**src/rtl/execute_sys_reg_commit.sv**
```systemverilog
// Commit stage for IDT/PDT/PSR writes from the execute-stage system-register unit.
// A flagged write triggers a flush/reload handshake so fetch restarts under the new context.
module execute_sys_reg_commit #(
    parameter logic [31:0] PSR_RESET = 32'h0000_0000,
    parameter logic [31:0] IDT_RESET = 32'h0000_0000,
    parameter logic [31:0] PDT_RESET = 32'h0000_0000
) (
    input  logic        iCLOCK,
    input  logic        inRESET,
    input  logic        iFREE,
    input  logic        iVALID,
    output logic        oBUSY,
    input  logic [31:0] iDATA,
    input  logic        iIDT_VALID,
    input  logic        iPDT_VALID,
    input  logic        iPSR_VALID,
    input  logic [31:0] iRELOAD_ADDR,
    output logic        oFLUSH_REQ,
    input  logic        iFLUSH_ACK,
    output logic        oRELOAD_VALID,
    output logic [31:0] oRELOAD_ADDR,
    output logic [31:0] oIDT,
    output logic [31:0] oPDT,
    output logic [31:0] oPSR
);

    typedef enum logic [1:0] {StIdle, StFlush, StReload} state_t;

    state_t      state_q;
    logic        flush_req_q;
    logic        reload_valid_q;
    logic [31:0] reload_addr_q;
    logic [31:0] idt_q;
    logic [31:0] pdt_q;
    logic [31:0] psr_q;
    logic        any_flag;

    assign any_flag = iIDT_VALID | iPDT_VALID | iPSR_VALID;

    always_ff @(posedge iCLOCK or negedge inRESET) begin
        if (!inRESET) begin
            state_q        <= StIdle;
            flush_req_q    <= 1'b0;
            reload_valid_q <= 1'b0;
            reload_addr_q  <= 32'h0000_0000;
            idt_q          <= IDT_RESET;
            pdt_q          <= PDT_RESET;
            psr_q          <= PSR_RESET;
        end else if (iFREE) begin
            // Abort: drop the handshake but keep any register already written.
            state_q        <= StIdle;
            flush_req_q    <= 1'b0;
            reload_valid_q <= 1'b0;
        end else begin
            unique case (state_q)
                StIdle: begin
                    reload_valid_q <= 1'b0;
                    if (iVALID) begin
                        reload_addr_q <= iRELOAD_ADDR;
                        if (iPSR_VALID) begin
                            psr_q <= iDATA;
                        end else if (iPDT_VALID) begin
                            pdt_q <= iDATA;
                        end else if (iIDT_VALID) begin
                            idt_q <= iDATA;
                        end
                        if (any_flag) begin
                            state_q     <= StFlush;
                            flush_req_q <= 1'b1;
                        end
                    end
                end
                StFlush: begin
                    if (iFLUSH_ACK) begin
                        state_q        <= StReload;
                        flush_req_q    <= 1'b0;
                        reload_valid_q <= 1'b1;
                    end
                end
                StReload: begin
                    state_q        <= StIdle;
                    reload_valid_q <= 1'b0;
                end
                default: begin
                    state_q        <= StIdle;
                    flush_req_q    <= 1'b0;
                    reload_valid_q <= 1'b0;
                end
            endcase
        end
    end

    assign oBUSY         = (state_q != StIdle);
    assign oFLUSH_REQ    = flush_req_q;
    assign oRELOAD_VALID = reload_valid_q;
    assign oRELOAD_ADDR  = reload_addr_q;
    assign oIDT          = idt_q;
    assign oPDT          = pdt_q;
    assign oPSR          = psr_q;

endmodule

```
**config.mk**
```make
export PLATFORM = asap7
export DESIGN_NAME = execute_sys_reg_commit
export DESIGN_NICKNAME = d
export VERILOG_FILES = /design/src/rtl/execute_sys_reg_commit.sv
export SDC_FILE = /design/constraint.sdc
export NUM_CORES = 1
export LEC_CHECK = 0
export ABC_AREA = 0
export BUFFER_PORTS_ARGS = -buffer_cell BUFx2_ASAP7_75t_R
export CAP_MARGIN = 15
export CORE_UTILIZATION = 50
export CORNER = TC
export DETAILED_ROUTE_END_ITERATION = 7
export PLACE_DENSITY = 0.81
export SETUP_SLACK_MARGIN = 2.0
export SYNTH_ARGS = -nofsm -noshare
export SYNTH_HDL_FRONTEND = slang
export SYNTH_SLANG_ARGS = --single-unit
```
**constraint.sdc**
```tcl
# times in ps, capacitances in fF
create_clock -name iCLOCK -period 390 [get_ports iCLOCK]
set_input_delay 78 -clock iCLOCK [delete_from_list [all_inputs] [get_ports iCLOCK]]
set_output_delay 78 -clock iCLOCK [all_outputs]
set_load 10 [all_outputs]
```
==> results of run 1 <==
[cells in the final DEF, fill, tap and decap left out, types with 4 or more instances in the layout]
cell | netlist | routed
INVx1 | 136 | 136
AO21x1 | 65 | 65
BUFx3 | 10 | 6
BUFx8 | 0 | 4
NOR2x1 | 32 | 32
BUFx2 | 14 | 203
TIEHIx1 | 1 | 132
OA21x2 | 65 | 65
DFFASRHQNx1 | 132 | 132
AND3x1 | 33 | 33
BUFx10 | 0 | 21
NAND2x1 | 69 | 69
[layout make-up]
| type | count | area (um^2) |
|---|---|---|
| clock buffer | 27 | 5.03 |
| clock inverter | 5 | 0.394 |
| fill | 854 | 53.1 |
| inverter | 136 | 5.95 |
| multi-input combinational | 272 | 24.9 |
| sequential | 132 | 50.0 |
| tap | 94 | 2.74 |
| tie | 132 | 5.77 |
| timing repair buffer | 212 | 15.9 |
[critical path: cells and delay by family (launching register included)]
| kind | cells | cell delay [ps] |
|---|---|---|
| and+or+nand+nor | 3 | 112 |
| DFF | 1 | 74 |
| buffers and inverters | 1 | 32 |
| AOI/OAI and AO/OA | 1 | 28 |
[cells by family after synthesis]
group,after synthesis
compound gates,131
buf+inv,168
flops,132
other cells,1
simple gates,141
[flip-flops by register name, summed over array words and instances, names as in the netlist]
signal         flops
oRELOAD_VALID      1
state_q            2
oRELOAD_ADDR      32
oPSR              32
oPDT              32
oIDT              32
oFLUSH_REQ         1
[power by group]
group / internal (uW) / switching, uW / total (uW)
clock network: 265 / 156 / 421
logic: 199 / 468 / 667
registers: 473 / 57.2 / 530
total: 937 / 681 / 1620
[how the worst max path moves through the flow]
stage | cells past startpoint | to | from
after floorplan | 6 | oPDT[10] | state_q[0]
after global placement | 6 | oIDT[15] | iPSR_VALID
after detailed placement | 6 | oIDT[17] | iPSR_VALID
after CTS | 2 | oBUSY | state_q[0]
after global routing | 2 | oBUSY | state_q[0]
final | 5 | oIDT[14] | state_q[0]
[routing by layer]
layer	up-vias	global-route usage (%)	wire length, um	part of all wire [%]
M2	3232	22.0	640	36
M6	0	0	0	0
M7	-	0	0	0
M3	445	17.9	789	45
M4	111	5.43	241	14
M5	0	3.82	88	5.0
M1	2264	-	-	-
[metrics by stage]
| step | std cells | area [um^2] | total power [uW] | utilization (%) |
|---|---|---|---|---|
| finish | 1010 | 111 | 1620 | 67.6 |
| global route | 1010 | 111 | 1660 | 67.6 |
| CTS | 1010 | 111 | 1630 | 67.6 |
| detailed placement | 978 | 105 | 1200 | 64.3 |
| global placement | 978 | 105 | 1200 | 64.3 |
| floorplan | 704 | 90.0 | 1060 | - |
==> impl_metrics.prom, run 1 <==
# TYPE chip_impl_metric gauge
chip_impl_metric{name="slew_viol_final",unit=""} 0
chip_impl_info{name="synth.most_common_cell",value="INVx1"} 1
chip_impl_info{name="rsz_0062_raised_after_global_routing",value="false"} 1
chip_impl_metric{name="ant_nets",unit=""} 0
chip_impl_metric{name="p_leak",unit="uW"} 0.0739
chip_impl_info{name="cts_tree",value="done"} 1
chip_impl_metric{name="yosys_register_bits",unit=""} 132
chip_impl_info{name="hold_path_end",value="oRELOAD_ADDR[19]"} 1
chip_impl_info{name="ys.flop_type",value="DFFASRHQNx1"} 1
chip_impl_metric{name="number_of_warnings_issued_by_yosys",unit=""} 1
chip_impl_metric{name="die_area",unit="um^2"} 225
chip_impl_metric{name="io-pin-count",unit=""} 203
chip_impl_metric{name="floorplan.initialDensity",unit="%"} 51.5
chip_impl_metric{name="post-route-worst-setup-slack",unit="ps"} 70.0
chip_impl_info{name="cp_common_cell",value="NAND2x1"} 1
chip_impl_metric{name="cts.htree.levels",unit=""} 4
chip_impl_info{name="synth_area_leader_cell",value="DFFASRHQNx1"} 1
chip_impl_metric{name="coreArea",unit="um^2"} 164
chip_impl_metric{name="groute.usage.overall",unit="%"} 9.87
chip_impl_info{name="synthTopCellsByArea",value="DFFASRHQNx1 (59%), OA21x2 (7.9%), NAND2x1 (7.2%), INVx1 (7.1%), AO21x1 (6.7%)"} 1
chip_impl_metric{name="cp.arrival",unit="ps"} 381
chip_impl_metric{name="peak_supply_drop",unit="uV"} 3370
chip_impl_metric{name="asyncSetResetFlopFracSynth",unit="%"} 100
chip_impl_metric{name="preCtsSetupSlack",unit="ps"} 74.2
chip_impl_metric{name="drt_first_pass_iters",unit=""} 4
chip_impl_metric{name="vias_in_the_first_global_route",unit=""} 5650
chip_impl_metric{name="detailroute.via_count",unit=""} 6052
chip_impl_info{name="timing.setup.critical_path_class",value="reg -> reg"} 1
chip_impl_metric{name="hold_buffers",unit=""} 0
chip_impl_metric{name="io_buffers",unit=""} 202
chip_impl_info{name="min_from",value="iRELOAD_ADDR[19]"} 1
chip_impl_metric{name="timing.slew.headroom",unit="%"} 41.5
chip_impl_metric{name="finalCriticalPeriod",unit="ps"} 320
chip_impl_info{name="timing.rr.start",value="state_q[0]"} 1
chip_impl_metric{name="ctsResizeCount",unit=""} 0
chip_impl_metric{name="synthDistinctLibCells",unit=""} 19
chip_impl_info{name="reg2reg_to",value="oIDT[14]"} 1
chip_impl_metric{name="flow.area_growth_from_synthesis",unit="%"} 31.3
chip_impl_metric{name="post_synthesis_sequential_area_ratio",unit="%"} 59.4
chip_impl_metric{name="cap_violations",unit=""} 0
chip_impl_metric{name="worstRegToRegCells",unit=""} 5
chip_impl_info{name="min-delay-path-class",value="in -> reg"} 1
chip_impl_metric{name="cts.sink_count",unit=""} 132
chip_impl_metric{name="cts.reportedPaths.clkPinSlew",unit="ps"} 15
chip_impl_metric{name="post_synth_design_cell_area",unit="um^2"} 84.3
chip_impl_metric{name="design.final.nets",unit=""} 975
chip_impl_metric{name="antennaDiodeCount",unit=""} 0
chip_impl_metric{name="routed_wirelength",unit="um"} 1760
chip_impl_info{name="path_cells",value="NAND2x1, OR5x1, BUFx6f, NAND2x1, OA21x2"} 1
chip_impl_metric{name="worst_pin_slew",unit="ps"} 187
chip_impl_metric{name="worst-path-max-fanout",unit=""} 64
chip_impl_metric{name="syn_avg_cell_area",unit="um^2"} 0.147
chip_impl_metric{name="fin_worst_skew",unit="ps"} 3.94
chip_impl_metric{name="tritoncts.num_buffers",unit=""} 17
chip_impl_metric{name="max-clock-path-buffers",unit=""} 2
chip_impl_metric{name="die_y",unit="um"} 15.0
chip_impl_metric{name="detailed_place_hpwl",unit="um"} 1280
chip_impl_metric{name="worstPathRequired",unit="ps"} 451
chip_impl_metric{name="synth_adder_area_share",unit="%"} 0
chip_impl_metric{name="yosys.area.top_type_share",unit="%"} 59.4
chip_impl_info{name="start_kind",value="flop"} 1
chip_impl_metric{name="drtIter0Drc",unit=""} 223
chip_impl_metric{name="die_x",unit="um"} 15.0
chip_impl_metric{name="holdWs",unit="ps"} 15.0
chip_impl_info{name="outcome",value="complete, no violations"} 1
chip_impl_metric{name="p_per_area",unit="mW/mm^2"} 14600
chip_impl_metric{name="via_per_inst",unit=""} 5.99
chip_impl_metric{name="worstHoldPathCells",unit=""} 2
chip_impl_metric{name="worst-r2r-setup-slack",unit="ps"} 70
chip_impl_metric{name="globalplace.congestion",unit=""} 0.574
chip_impl_metric{name="synth_xor_xnor_area_share",unit="%"} 0
chip_impl_metric{name="drive_gt1_share",unit="%"} 34.0
chip_impl_metric{name="grt_max_degree",unit=""} 71
chip_impl_info{name="setup.worst_path.end_class",value="flop"} 1
chip_impl_info{name="synth_comb_area_leader",value="compound AO/OA/AOI/OAI gates"} 1
chip_impl_metric{name="fmax",unit="MHz"} 3120
chip_impl_metric{name="max_stage_delay",unit="ps"} 74
chip_impl_metric{name="first_pass_grt_wire_length",unit="um"} 2840
chip_impl_metric{name="std_cell_rows",unit=""} 47
chip_impl_metric{name="finalSetupViolCount",unit=""} 0
chip_impl_metric{name="complex_gate_fraction_of_the_synthesized_area",unit="%"} 14.8
chip_impl_metric{name="yosys.area_share.simple",unit="%"} 14.7
chip_impl_info{name="cts_root_buffer",value="BUFx4"} 1
chip_impl_metric{name="grt_remaining_overflow",unit=""} 0
chip_impl_metric{name="synthesis.instances",unit=""} 573
chip_impl_metric{name="post_drt_wl_per_cell",unit="um"} 1.74
chip_impl_metric{name="clk_latency",unit="ps"} 81
chip_impl_metric{name="drc_errors",unit=""} 0
chip_impl_info{name="highest_delay_cell_along_the_critical_path",value="DFFASRHQNx1"} 1
chip_impl_metric{name="post-cts-setup-buffers",unit=""} 0
chip_impl_info{name="synth_commonest_cells",value="INVx1 (136), DFFASRHQNx1 (132), NAND2x1 (69)"} 1
chip_impl_metric{name="setup_tns",unit="ps"} 0
chip_impl_metric{name="finalCritPeriodShare",unit="%"} 82.1
chip_impl_metric{name="final-hold-violation-count",unit=""} 0
Note: power is estimated with default switching activity, not from simulation.
==> inputs of run 2 (changes only) <==
- ABC_AREA: 0 -> 1
- CORE_UTILIZATION: 50 -> 48
- clock period: 390 -> 260 ps (I/O delays scaled with it)
==> impl_metrics.prom, run 2 <==
# TYPE chip_impl_metric gauge
chip_impl_metric{name="number_of_warnings_issued_by_yosys",unit=""} 1
chip_impl_metric{name="clk_latency",unit="ps"} 83
chip_impl_info{name="cp_launch_point",value="state_q[0]"} 1
chip_impl_metric{name="flow.area_growth_from_synthesis",unit="%"} 42.7
chip_impl_metric{name="cts.sink_count",unit=""} 132
chip_impl_metric{name="ant_nets",unit=""} 0
chip_impl_metric{name="p_per_area",unit="mW/mm^2"} 18800
chip_impl_metric{name="fillers",unit=""} 939
chip_impl_metric{name="complex_gate_fraction_of_the_synthesized_area",unit="%"} 19.6
chip_impl_metric{name="die_area",unit="um^2"} 252
chip_impl_metric{name="final-hold-violation-count",unit=""} 0
chip_impl_metric{name="cts.htree.levels",unit=""} 4
chip_impl_metric{name="design.final.nets",unit=""} 1150
chip_impl_metric{name="coreArea",unit="um^2"} 190
chip_impl_metric{name="groute.usage.overall",unit="%"} 10.2
chip_impl_metric{name="cap_violations",unit=""} 0
chip_impl_metric{name="detailed_place_hpwl",unit="um"} 1520
chip_impl_info{name="synthTopCellsByArea",value="DFFASRHQNx1 (54%), OAI21x1 (16%), INVx1 (8.0%), NAND2x1 (5.4%), AO21x1 (3.2%)"} 1
chip_impl_metric{name="post-route-worst-setup-slack",unit="ps"} -0.843
chip_impl_info{name="path_cells",value="NAND2x2, NOR2x2, NAND2x2, BUFx10, BUFx6f, AO21x1"} 1
chip_impl_metric{name="tritoncts.num_buffers",unit=""} 17
chip_impl_metric{name="drt_first_pass_iters",unit=""} 3
chip_impl_metric{name="finalNonFillerCells",unit=""} 1193
chip_impl_metric{name="wl_m4",unit="um"} 259
chip_impl_info{name="highest_delay_cell_along_the_critical_path",value="DFFASRHQNx1"} 1
chip_impl_metric{name="detail_route.wirelength.m2",unit="um"} 718
chip_impl_metric{name="cp.arrival",unit="ps"} 323
chip_impl_metric{name="multi_input_area",unit="um^2"} 32.2
chip_impl_metric{name="max-clock-path-buffers",unit=""} 2
chip_impl_metric{name="yosys.area.top_type_share",unit="%"} 54.1
chip_impl_info{name="maxUsedRoutingLayer",value="M5"} 1
chip_impl_info{name="cp_common_cell",value="NAND2x2"} 1
chip_impl_metric{name="globalplace.congestion",unit=""} 0.546
chip_impl_metric{name="grt_max_degree",unit=""} 55
chip_impl_info{name="outcome",value="complete, but fails checks"} 1
chip_impl_metric{name="post_synth_design_cell_area",unit="um^2"} 92.5
chip_impl_metric{name="fmax",unit="MHz"} 3830
chip_impl_metric{name="std_cell_rows",unit=""} 51
chip_impl_metric{name="yosys.area_share.simple",unit="%"} 14.8
chip_impl_info{name="cts_tree",value="done"} 1
chip_impl_metric{name="syn_avg_cell_area",unit="um^2"} 0.142
chip_impl_info{name="cts_root_buffer",value="BUFx4"} 1
chip_impl_metric{name="io-pin-count",unit=""} 203
chip_impl_metric{name="timing.slew.headroom",unit="%"} 59.3
chip_impl_metric{name="worstPathRequired",unit="ps"} 322
chip_impl_metric{name="utilization",unit="%"} 69.3
chip_impl_metric{name="power.switching_fraction",unit="%"} 44.7
chip_impl_metric{name="first_pass_grt_wire_length",unit="um"} 3270
chip_impl_metric{name="finalCritPeriodShare",unit="%"} 100
chip_impl_info{name="timing.setup.critical_path_class",value="reg -> reg"} 1
chip_impl_metric{name="register_area",unit="um^2"} 50.0
chip_impl_info{name="synth_area_leader_cell",value="DFFASRHQNx1"} 1
chip_impl_info{name="start_kind",value="flop"} 1
chip_impl_metric{name="fin_worst_skew",unit="ps"} 4.85
chip_impl_metric{name="max_stage_delay",unit="ps"} 69
chip_impl_metric{name="cts.reportedPaths.clkPinSlew",unit="ps"} 14
chip_impl_metric{name="synth_xor_xnor_area_share",unit="%"} 0
chip_impl_info{name="timing.rr.start",value="state_q[0]"} 1
chip_impl_info{name="synth_commonest_cells",value="INVx1 (170), DFFASRHQNx1 (132), OAI21x1 (129)"} 1
chip_impl_metric{name="drive_gt1_share",unit="%"} 34.2
chip_impl_metric{name="finalCriticalPeriod",unit="ps"} 261
chip_impl_metric{name="worst_pin_slew",unit="ps"} 130
chip_impl_metric{name="finalSetupViolCount",unit=""} 4
chip_impl_metric{name="net_switching_power_of_the_design",unit="uW"} 1110
chip_impl_metric{name="synthDistinctLibCells",unit=""} 19
chip_impl_metric{name="post_synthesis_sequential_area_ratio",unit="%"} 54.1
chip_impl_metric{name="power.internal",unit="uW"} 1370
chip_impl_metric{name="floorplan.initialDensity",unit="%"} 48.6
chip_impl_metric{name="m3_wirelength",unit="um"} 1080
chip_impl_metric{name="pwr-share-comb",unit="%"} 46.8
chip_impl_metric{name="seq_power_share",unit="%"} 28.4
chip_impl_metric{name="yosys_register_bits",unit=""} 132
chip_impl_metric{name="worst-path-max-fanout",unit=""} 30
chip_impl_metric{name="die_y",unit="um"} 15.9
chip_impl_info{name="rsz_0062_raised_after_global_routing",value="true"} 1
chip_impl_info{name="setup.worst_path.end_class",value="flop"} 1
chip_impl_metric{name="peak_supply_drop",unit="uV"} 5410
chip_impl_info{name="most_frequent_standard_cell_in_the_layout_excluding_fill_and_tap_cells",value="BUFx2"} 1
chip_impl_metric{name="detailroute.via_count",unit=""} 7276
chip_impl_metric{name="post_drt_wl_per_cell",unit="um"} 1.83
chip_impl_metric{name="grt_remaining_overflow",unit=""} 0
chip_impl_metric{name="place.detailed.instances",unit=""} 1073
chip_impl_metric{name="slew_viol_final",unit=""} 0
chip_impl_metric{name="antennaDiodeCount",unit=""} 0
chip_impl_metric{name="setup_tns",unit="ps"} -1.89
chip_impl_info{name="failing_checks",value="setup timing"} 1
chip_impl_metric{name="drtIter0Drc",unit=""} 190
chip_impl_info{name="ys.flop_type",value="DFFASRHQNx1"} 1
chip_impl_metric{name="vias_in_the_first_global_route",unit=""} 6690
chip_impl_metric{name="p_leak",unit="uW"} 0.0967
chip_impl_info{name="min_from",value="iRELOAD_ADDR[7]"} 1
chip_impl_info{name="synth.most_common_cell",value="INVx1"} 1
chip_impl_info{name="most-common-layout-cells",value="BUFx2 (181), INVx1 (166), DFFASRHQNx1 (132), TIEHIx1 (132), OAI21x1 (129)"} 1
chip_impl_info{name="min-delay-path-class",value="in -> reg"} 1
chip_impl_metric{name="preCtsSetupSlack",unit="ps"} 0.399
chip_impl_metric{name="via_per_inst",unit=""} 6.10
chip_impl_info{name="synth_comb_area_leader",value="compound AO/OA/AOI/OAI gates"} 1
chip_impl_metric{name="io_buffers",unit=""} 202
chip_impl_metric{name="clock_power_share",unit="%"} 24.8
chip_impl_metric{name="die_x",unit="um"} 15.9
chip_impl_metric{name="synthesis.instances",unit=""} 650
chip_impl_metric{name="asyncSetResetFlopFracSynth",unit="%"} 100
chip_impl_metric{name="routed_wirelength",unit="um"} 2180
chip_impl_metric{name="drc_errors",unit=""} 0
chip_impl_metric{name="synth_adder_area_share",unit="%"} 0
-- run 2: cell types whose count changed in the layout (fill, tap and decap cells not counted), sizes merged, moves of 2 or more --
cell	previous run	this run
NOR2	32	3
AO21	65	34
NOR3	0	2
NAND3	0	2
OA21	65	0
OR3	1	33
INV	141	175
OR5	2	0
BUF	239	344
OAI21	1	129
-- run 2: stage by stage --
| stage | instance area, um^2 | power, uW | hold WS, ps |
|---|---|---|---|
| floorplan | 98.7 | 1570 | 30.8 |
| global placement | 116 | 1790 | 57.6 |
| detailed placement | 116 | 1800 | 57.3 |
| CTS | 125 | 2430 | 0.00600 |
| global route | 132 | 2550 | 1.64 |
| finish | 132 | 2480 | 5.57 |
-- run 2: final timing paths --
path                                   end  slack [ps]  depth (start not counted)
setup / recovery           oRELOAD_ADDR[7]        -0.8                          6
hold / removal             oRELOAD_ADDR[7]           6                          3
setup reg to reg           oRELOAD_ADDR[7]        -0.8                          6
hold reg to reg                 oFLUSH_REQ          57                          1
max in group asynchronous          oPSR[4]         200                          3
min in group asynchronous         oPDT[17]          11                          3
-- run 2: worst max-delay path, delay by kind of cell (launching register included) --
kind            cells  cell delay, ps
compound gates      1              24
simple gates        3              60
buf+inv             2              71
flops               1              69
-- run 2: cells by family (layout without fill, tap and decap cells) --
kind of cell,count (synthesis),in the layout
buf+inv,209,519
compound gates,164,164
simple gates,144,144
flops,132,132
other cells,1,132
-- run 2: layout make-up --
| cell class | instances | share of cell area, % |
|---|---|---|
| multi-input cells | 308 | 24.4 |
| flip-flops and latches | 132 | 37.9 |
| inverters | 170 | 5.68 |
| repair buffers | 317 | 21.4 |
| well taps | 102 | 2.25 |
| clock inverters | 5 | 0.332 |
| tie cells | 132 | 4.38 |
| clock buffers | 27 | 3.64 |
-- run 2: power groups by stage --
| stage | logic (uW) | registers, uW | clock network (uW) |
|---|---|---|---|
| after floorplan | 859 | 711 | 0 |
| after global placement | 1070 | 713 | 0 |
| after detailed placement | 1080 | 716 | 0 |
| after CTS | 1100 | 706 | 620 |
| after global routing | 1200 | 711 | 638 |
| final | 1160 | 706 | 615 |
-- run 2: timing repair --
item / in CTS / in global routing
hold buffers: 52 / 14
gates resized for setup: 10 / 129
gates cloned: 0 / 5
setup buffers: 0 / 17
endpoints found under the setup margin: 21 / 191
pin swaps: 1 / 5
hold endpoints to repair: 94 / 14
-- run 2: layer usage --
| layer | GRT usage [%] | vias to the layer above |
|---|---|---|
| M3 | 20.3 | 530 |
| M4 | 4.21 | 134 |
| M1 | - | 2711 |
| M7 | 0 | - |
| M6 | 0 | 0 |
| M2 | 22.2 | 3901 |
| M5 | 3.88 | 0 |
==> inputs of run 3 (changes only) <==
- CORE_UTILIZATION: 48 -> 45
- CTS_BUF_LIST: unset -> BUFx4_ASAP7_75t_R BUFx8_ASAP7_75t_R BUFx16f_ASAP7_75t_R
- PLACE_DENSITY: 0.81 -> 0.77
==> impl_metrics.prom, run 3 (same netlist as run 2, synthesis figures left out) <==
# TYPE chip_impl_metric gauge
chip_impl_info{name="outcome",value="complete, but fails checks"} 1
chip_impl_metric{name="post_drt_wl_per_cell",unit="um"} 2.14
chip_impl_metric{name="worstPathRequired",unit="ps"} 343
chip_impl_metric{name="worst_pin_slew",unit="ps"} 103
chip_impl_metric{name="die_x",unit="um"} 16.3
chip_impl_metric{name="io-pin-count",unit=""} 203
chip_impl_metric{name="drtIter0Drc",unit=""} 222
chip_impl_metric{name="final-hold-violation-count",unit=""} 0
chip_impl_metric{name="place.detailed.instances",unit=""} 1069
chip_impl_info{name="failing_checks",value="setup timing"} 1
chip_impl_metric{name="setup_tns",unit="ps"} -751
chip_impl_metric{name="multi_input_area",unit="um^2"} 33.0
chip_impl_metric{name="detailed_place_hpwl",unit="um"} 1450
chip_impl_metric{name="finalCritPeriodShare",unit="%"} 108
chip_impl_metric{name="p_per_area",unit="mW/mm^2"} 19200
chip_impl_metric{name="slew_viol_final",unit=""} 0
chip_impl_metric{name="max_stage_delay",unit="ps"} 68
chip_impl_metric{name="max-clock-path-buffers",unit=""} 2
chip_impl_metric{name="globalplace.congestion",unit=""} 0.535
chip_impl_metric{name="worst-path-max-fanout",unit=""} 6
chip_impl_metric{name="holdWs",unit="ps"} 3.98
chip_impl_metric{name="design.final.nets",unit=""} 1389
chip_impl_metric{name="clk_latency",unit="ps"} 104
chip_impl_metric{name="finalNonFillerCells",unit=""} 1434
chip_impl_metric{name="first_pass_grt_wire_length",unit="um"} 4050
chip_impl_metric{name="cts.reportedPaths.clkPinSlew",unit="ps"} 14
chip_impl_metric{name="routed_wirelength",unit="um"} 3070
chip_impl_info{name="most_frequent_standard_cell_in_the_layout_excluding_fill_and_tap_cells",value="BUFx2"} 1
chip_impl_metric{name="groute.usage.overall",unit="%"} 11.9
chip_impl_metric{name="p_leak",unit="uW"} 0.147
chip_impl_metric{name="die_y",unit="um"} 16.3
chip_impl_info{name="timing.setup.critical_path_class",value="reg -> reg"} 1
chip_impl_info{name="cp_common_cell",value="NAND2x2"} 1
chip_impl_metric{name="cts.htree.levels",unit=""} 4
chip_impl_info{name="rsz_0062_raised_after_global_routing",value="true"} 1
chip_impl_info{name="min-delay-path-class",value="in -> async"} 1
chip_impl_metric{name="cp.arrival",unit="ps"} 363
chip_impl_metric{name="vias_in_the_first_global_route",unit=""} 7978
chip_impl_metric{name="antennaDiodeCount",unit=""} 0
chip_impl_metric{name="floorplan.initialDensity",unit="%"} 46.2
chip_impl_info{name="start_kind",value="flop"} 1
chip_impl_metric{name="worst-r2r-setup-slack",unit="ps"} -20
chip_impl_info{name="cp_launch_point",value="state_q[1]"} 1
chip_impl_metric{name="grt_remaining_overflow",unit=""} 0
chip_impl_metric{name="ant_nets",unit=""} 0
chip_impl_metric{name="peak_supply_drop",unit="uV"} 7620
chip_impl_info{name="cts_tree",value="done"} 1
chip_impl_info{name="reg2reg_to",value="oPSR[17]"} 1
chip_impl_metric{name="drt_first_pass_iters",unit=""} 4
chip_impl_metric{name="fmax",unit="MHz"} 3570
chip_impl_metric{name="finalSetupViolCount",unit=""} 86
chip_impl_metric{name="grt_max_degree",unit=""} 129
chip_impl_metric{name="via_per_inst",unit=""} 6.25
chip_impl_info{name="most-common-layout-cells",value="BUFx2 (206), BUFx3 (187), BUFx6f (142), DFFASRHQNx1 (132), TIEHIx1 (132)"} 1
chip_impl_metric{name="detailroute.via_count",unit=""} 8960
chip_impl_metric{name="std_cell_rows",unit=""} 52
chip_impl_metric{name="fin_worst_skew",unit="ps"} 5.82
chip_impl_info{name="path_cells",value="NAND2x2, BUFx3, NOR2x2, NAND2x2, INVx2, NAND2x2, BUFx6f, BUFx12f, NAND2x1, OAI21x1"} 1
chip_impl_metric{name="die_area",unit="um^2"} 267
chip_impl_metric{name="cap_violations",unit=""} 0
chip_impl_info{name="setup.worst_path.end_class",value="flop"} 1
chip_impl_metric{name="coreArea",unit="um^2"} 200
chip_impl_metric{name="flow.area_growth_from_synthesis",unit="%"} 78.3
chip_impl_info{name="timing.rr.start",value="state_q[1]"} 1
chip_impl_metric{name="register_area",unit="um^2"} 50.0
chip_impl_metric{name="worstRegToRegCells",unit=""} 10
chip_impl_metric{name="timing.slew.headroom",unit="%"} 67.8
chip_impl_metric{name="fillers",unit=""} 632
chip_impl_info{name="cp-endpoint",value="oPSR[17]"} 1
chip_impl_metric{name="preCtsSetupSlack",unit="ps"} 3.81
chip_impl_metric{name="post-route-worst-setup-slack",unit="ps"} -20.4
chip_impl_info{name="cts_root_buffer",value="BUFx4"} 1
chip_impl_info{name="highest_delay_cell_along_the_critical_path",value="DFFASRHQNx1"} 1
chip_impl_metric{name="drive_gt1_share",unit="%"} 55.6
chip_impl_metric{name="finalCriticalPeriod",unit="ps"} 280
chip_impl_metric{name="io_buffers",unit=""} 202
chip_impl_metric{name="tritoncts.num_buffers",unit=""} 17
chip_impl_metric{name="drc_errors",unit=""} 0
chip_impl_metric{name="cts.sink_count",unit=""} 132
-- run 3: cell count changes in the layout (fill, tap and decap cells not counted), sizes merged --
cell | before | now
INV | 175 | 183
CKINVDC | 0 | 2
BUF | 344 | 573
-- run 3: repair_timing --
action / in CTS / in global routing
setup endpoints to repair: 131 / 258
cloned: 0 / 11
hold buffers: 136 / 0
pin swaps: 34 / 28
gates resized for setup: 493 / 71
setup buffers: 94 / 92
hold endpoints to repair: 169 / 0
-- run 3: worst min-delay path by stage --
stage	start	to	slack (ps)	cells past startpoint
after floorplan	inRESET	oFLUSH_REQ	31	0
after global placement	oFLUSH_REQ	oFLUSH_REQ	57	1
after detailed placement	oFLUSH_REQ	oFLUSH_REQ	57	1
after CTS	iFREE	state_q[1]	2	4
after global routing	inRESET	oIDT[0]	4	4
final	inRESET	oIDT[0]	4	4
-- run 3: where the power goes --
part | leakage (uW) | internal (uW) | total (uW) | switching, uW
clock network | 0.00979 | 461 | 770 | 309
registers | 0.0220 | 667 | 738 | 71.4
logic | 0.115 | 703 | 1660 | 954
-- run 3: area by class of cell --
| type | count | share of cell area (%) |
|---|---|---|
| Sequential cell | 132 | 30.3 |
| Multi-Input combinational cell | 308 | 20.0 |
| Clock inverter | 15 | 1.03 |
| Inverter | 170 | 5.56 |
| Tap cell | 104 | 1.84 |
| Timing Repair Buffer | 556 | 34.6 |
| Clock buffer | 17 | 3.17 |
| Tie cell | 132 | 3.50 |
-- run 3: metal layers --
metal / up-vias / global-route usage (%) / wire length (um)
M1: 3189 / - / -
M2: 4762 / 24.4 / 895
M3: 857 / 26.5 / 1690
M4: 152 / 3.79 / 354
M5: 0 / 3.28 / 124
M6: 0 / 0 / 0
M7: - / 0 / 0
-- run 3: worst max-delay path, delay by kind of cell (launching register included) --
family	cells	cell delay [ps]
AOI/OAI and AO/OA	1	8
DFF	1	68
and+or+nand+nor	5	90
buffers and inverters	4	85
-- run 3: per-stage QoR --
step           utilization (%)  cell area (um^2)  power [uW]
6_report                  82.4               165        3170
3_3_place_gp              57.8               116        1790
4_1_cts                   75.8               152        2980
5_1_grt                   82.4               165        3230
3_5_place_dp              57.8               116        1790
2_1_floorplan                -              98.7        1570
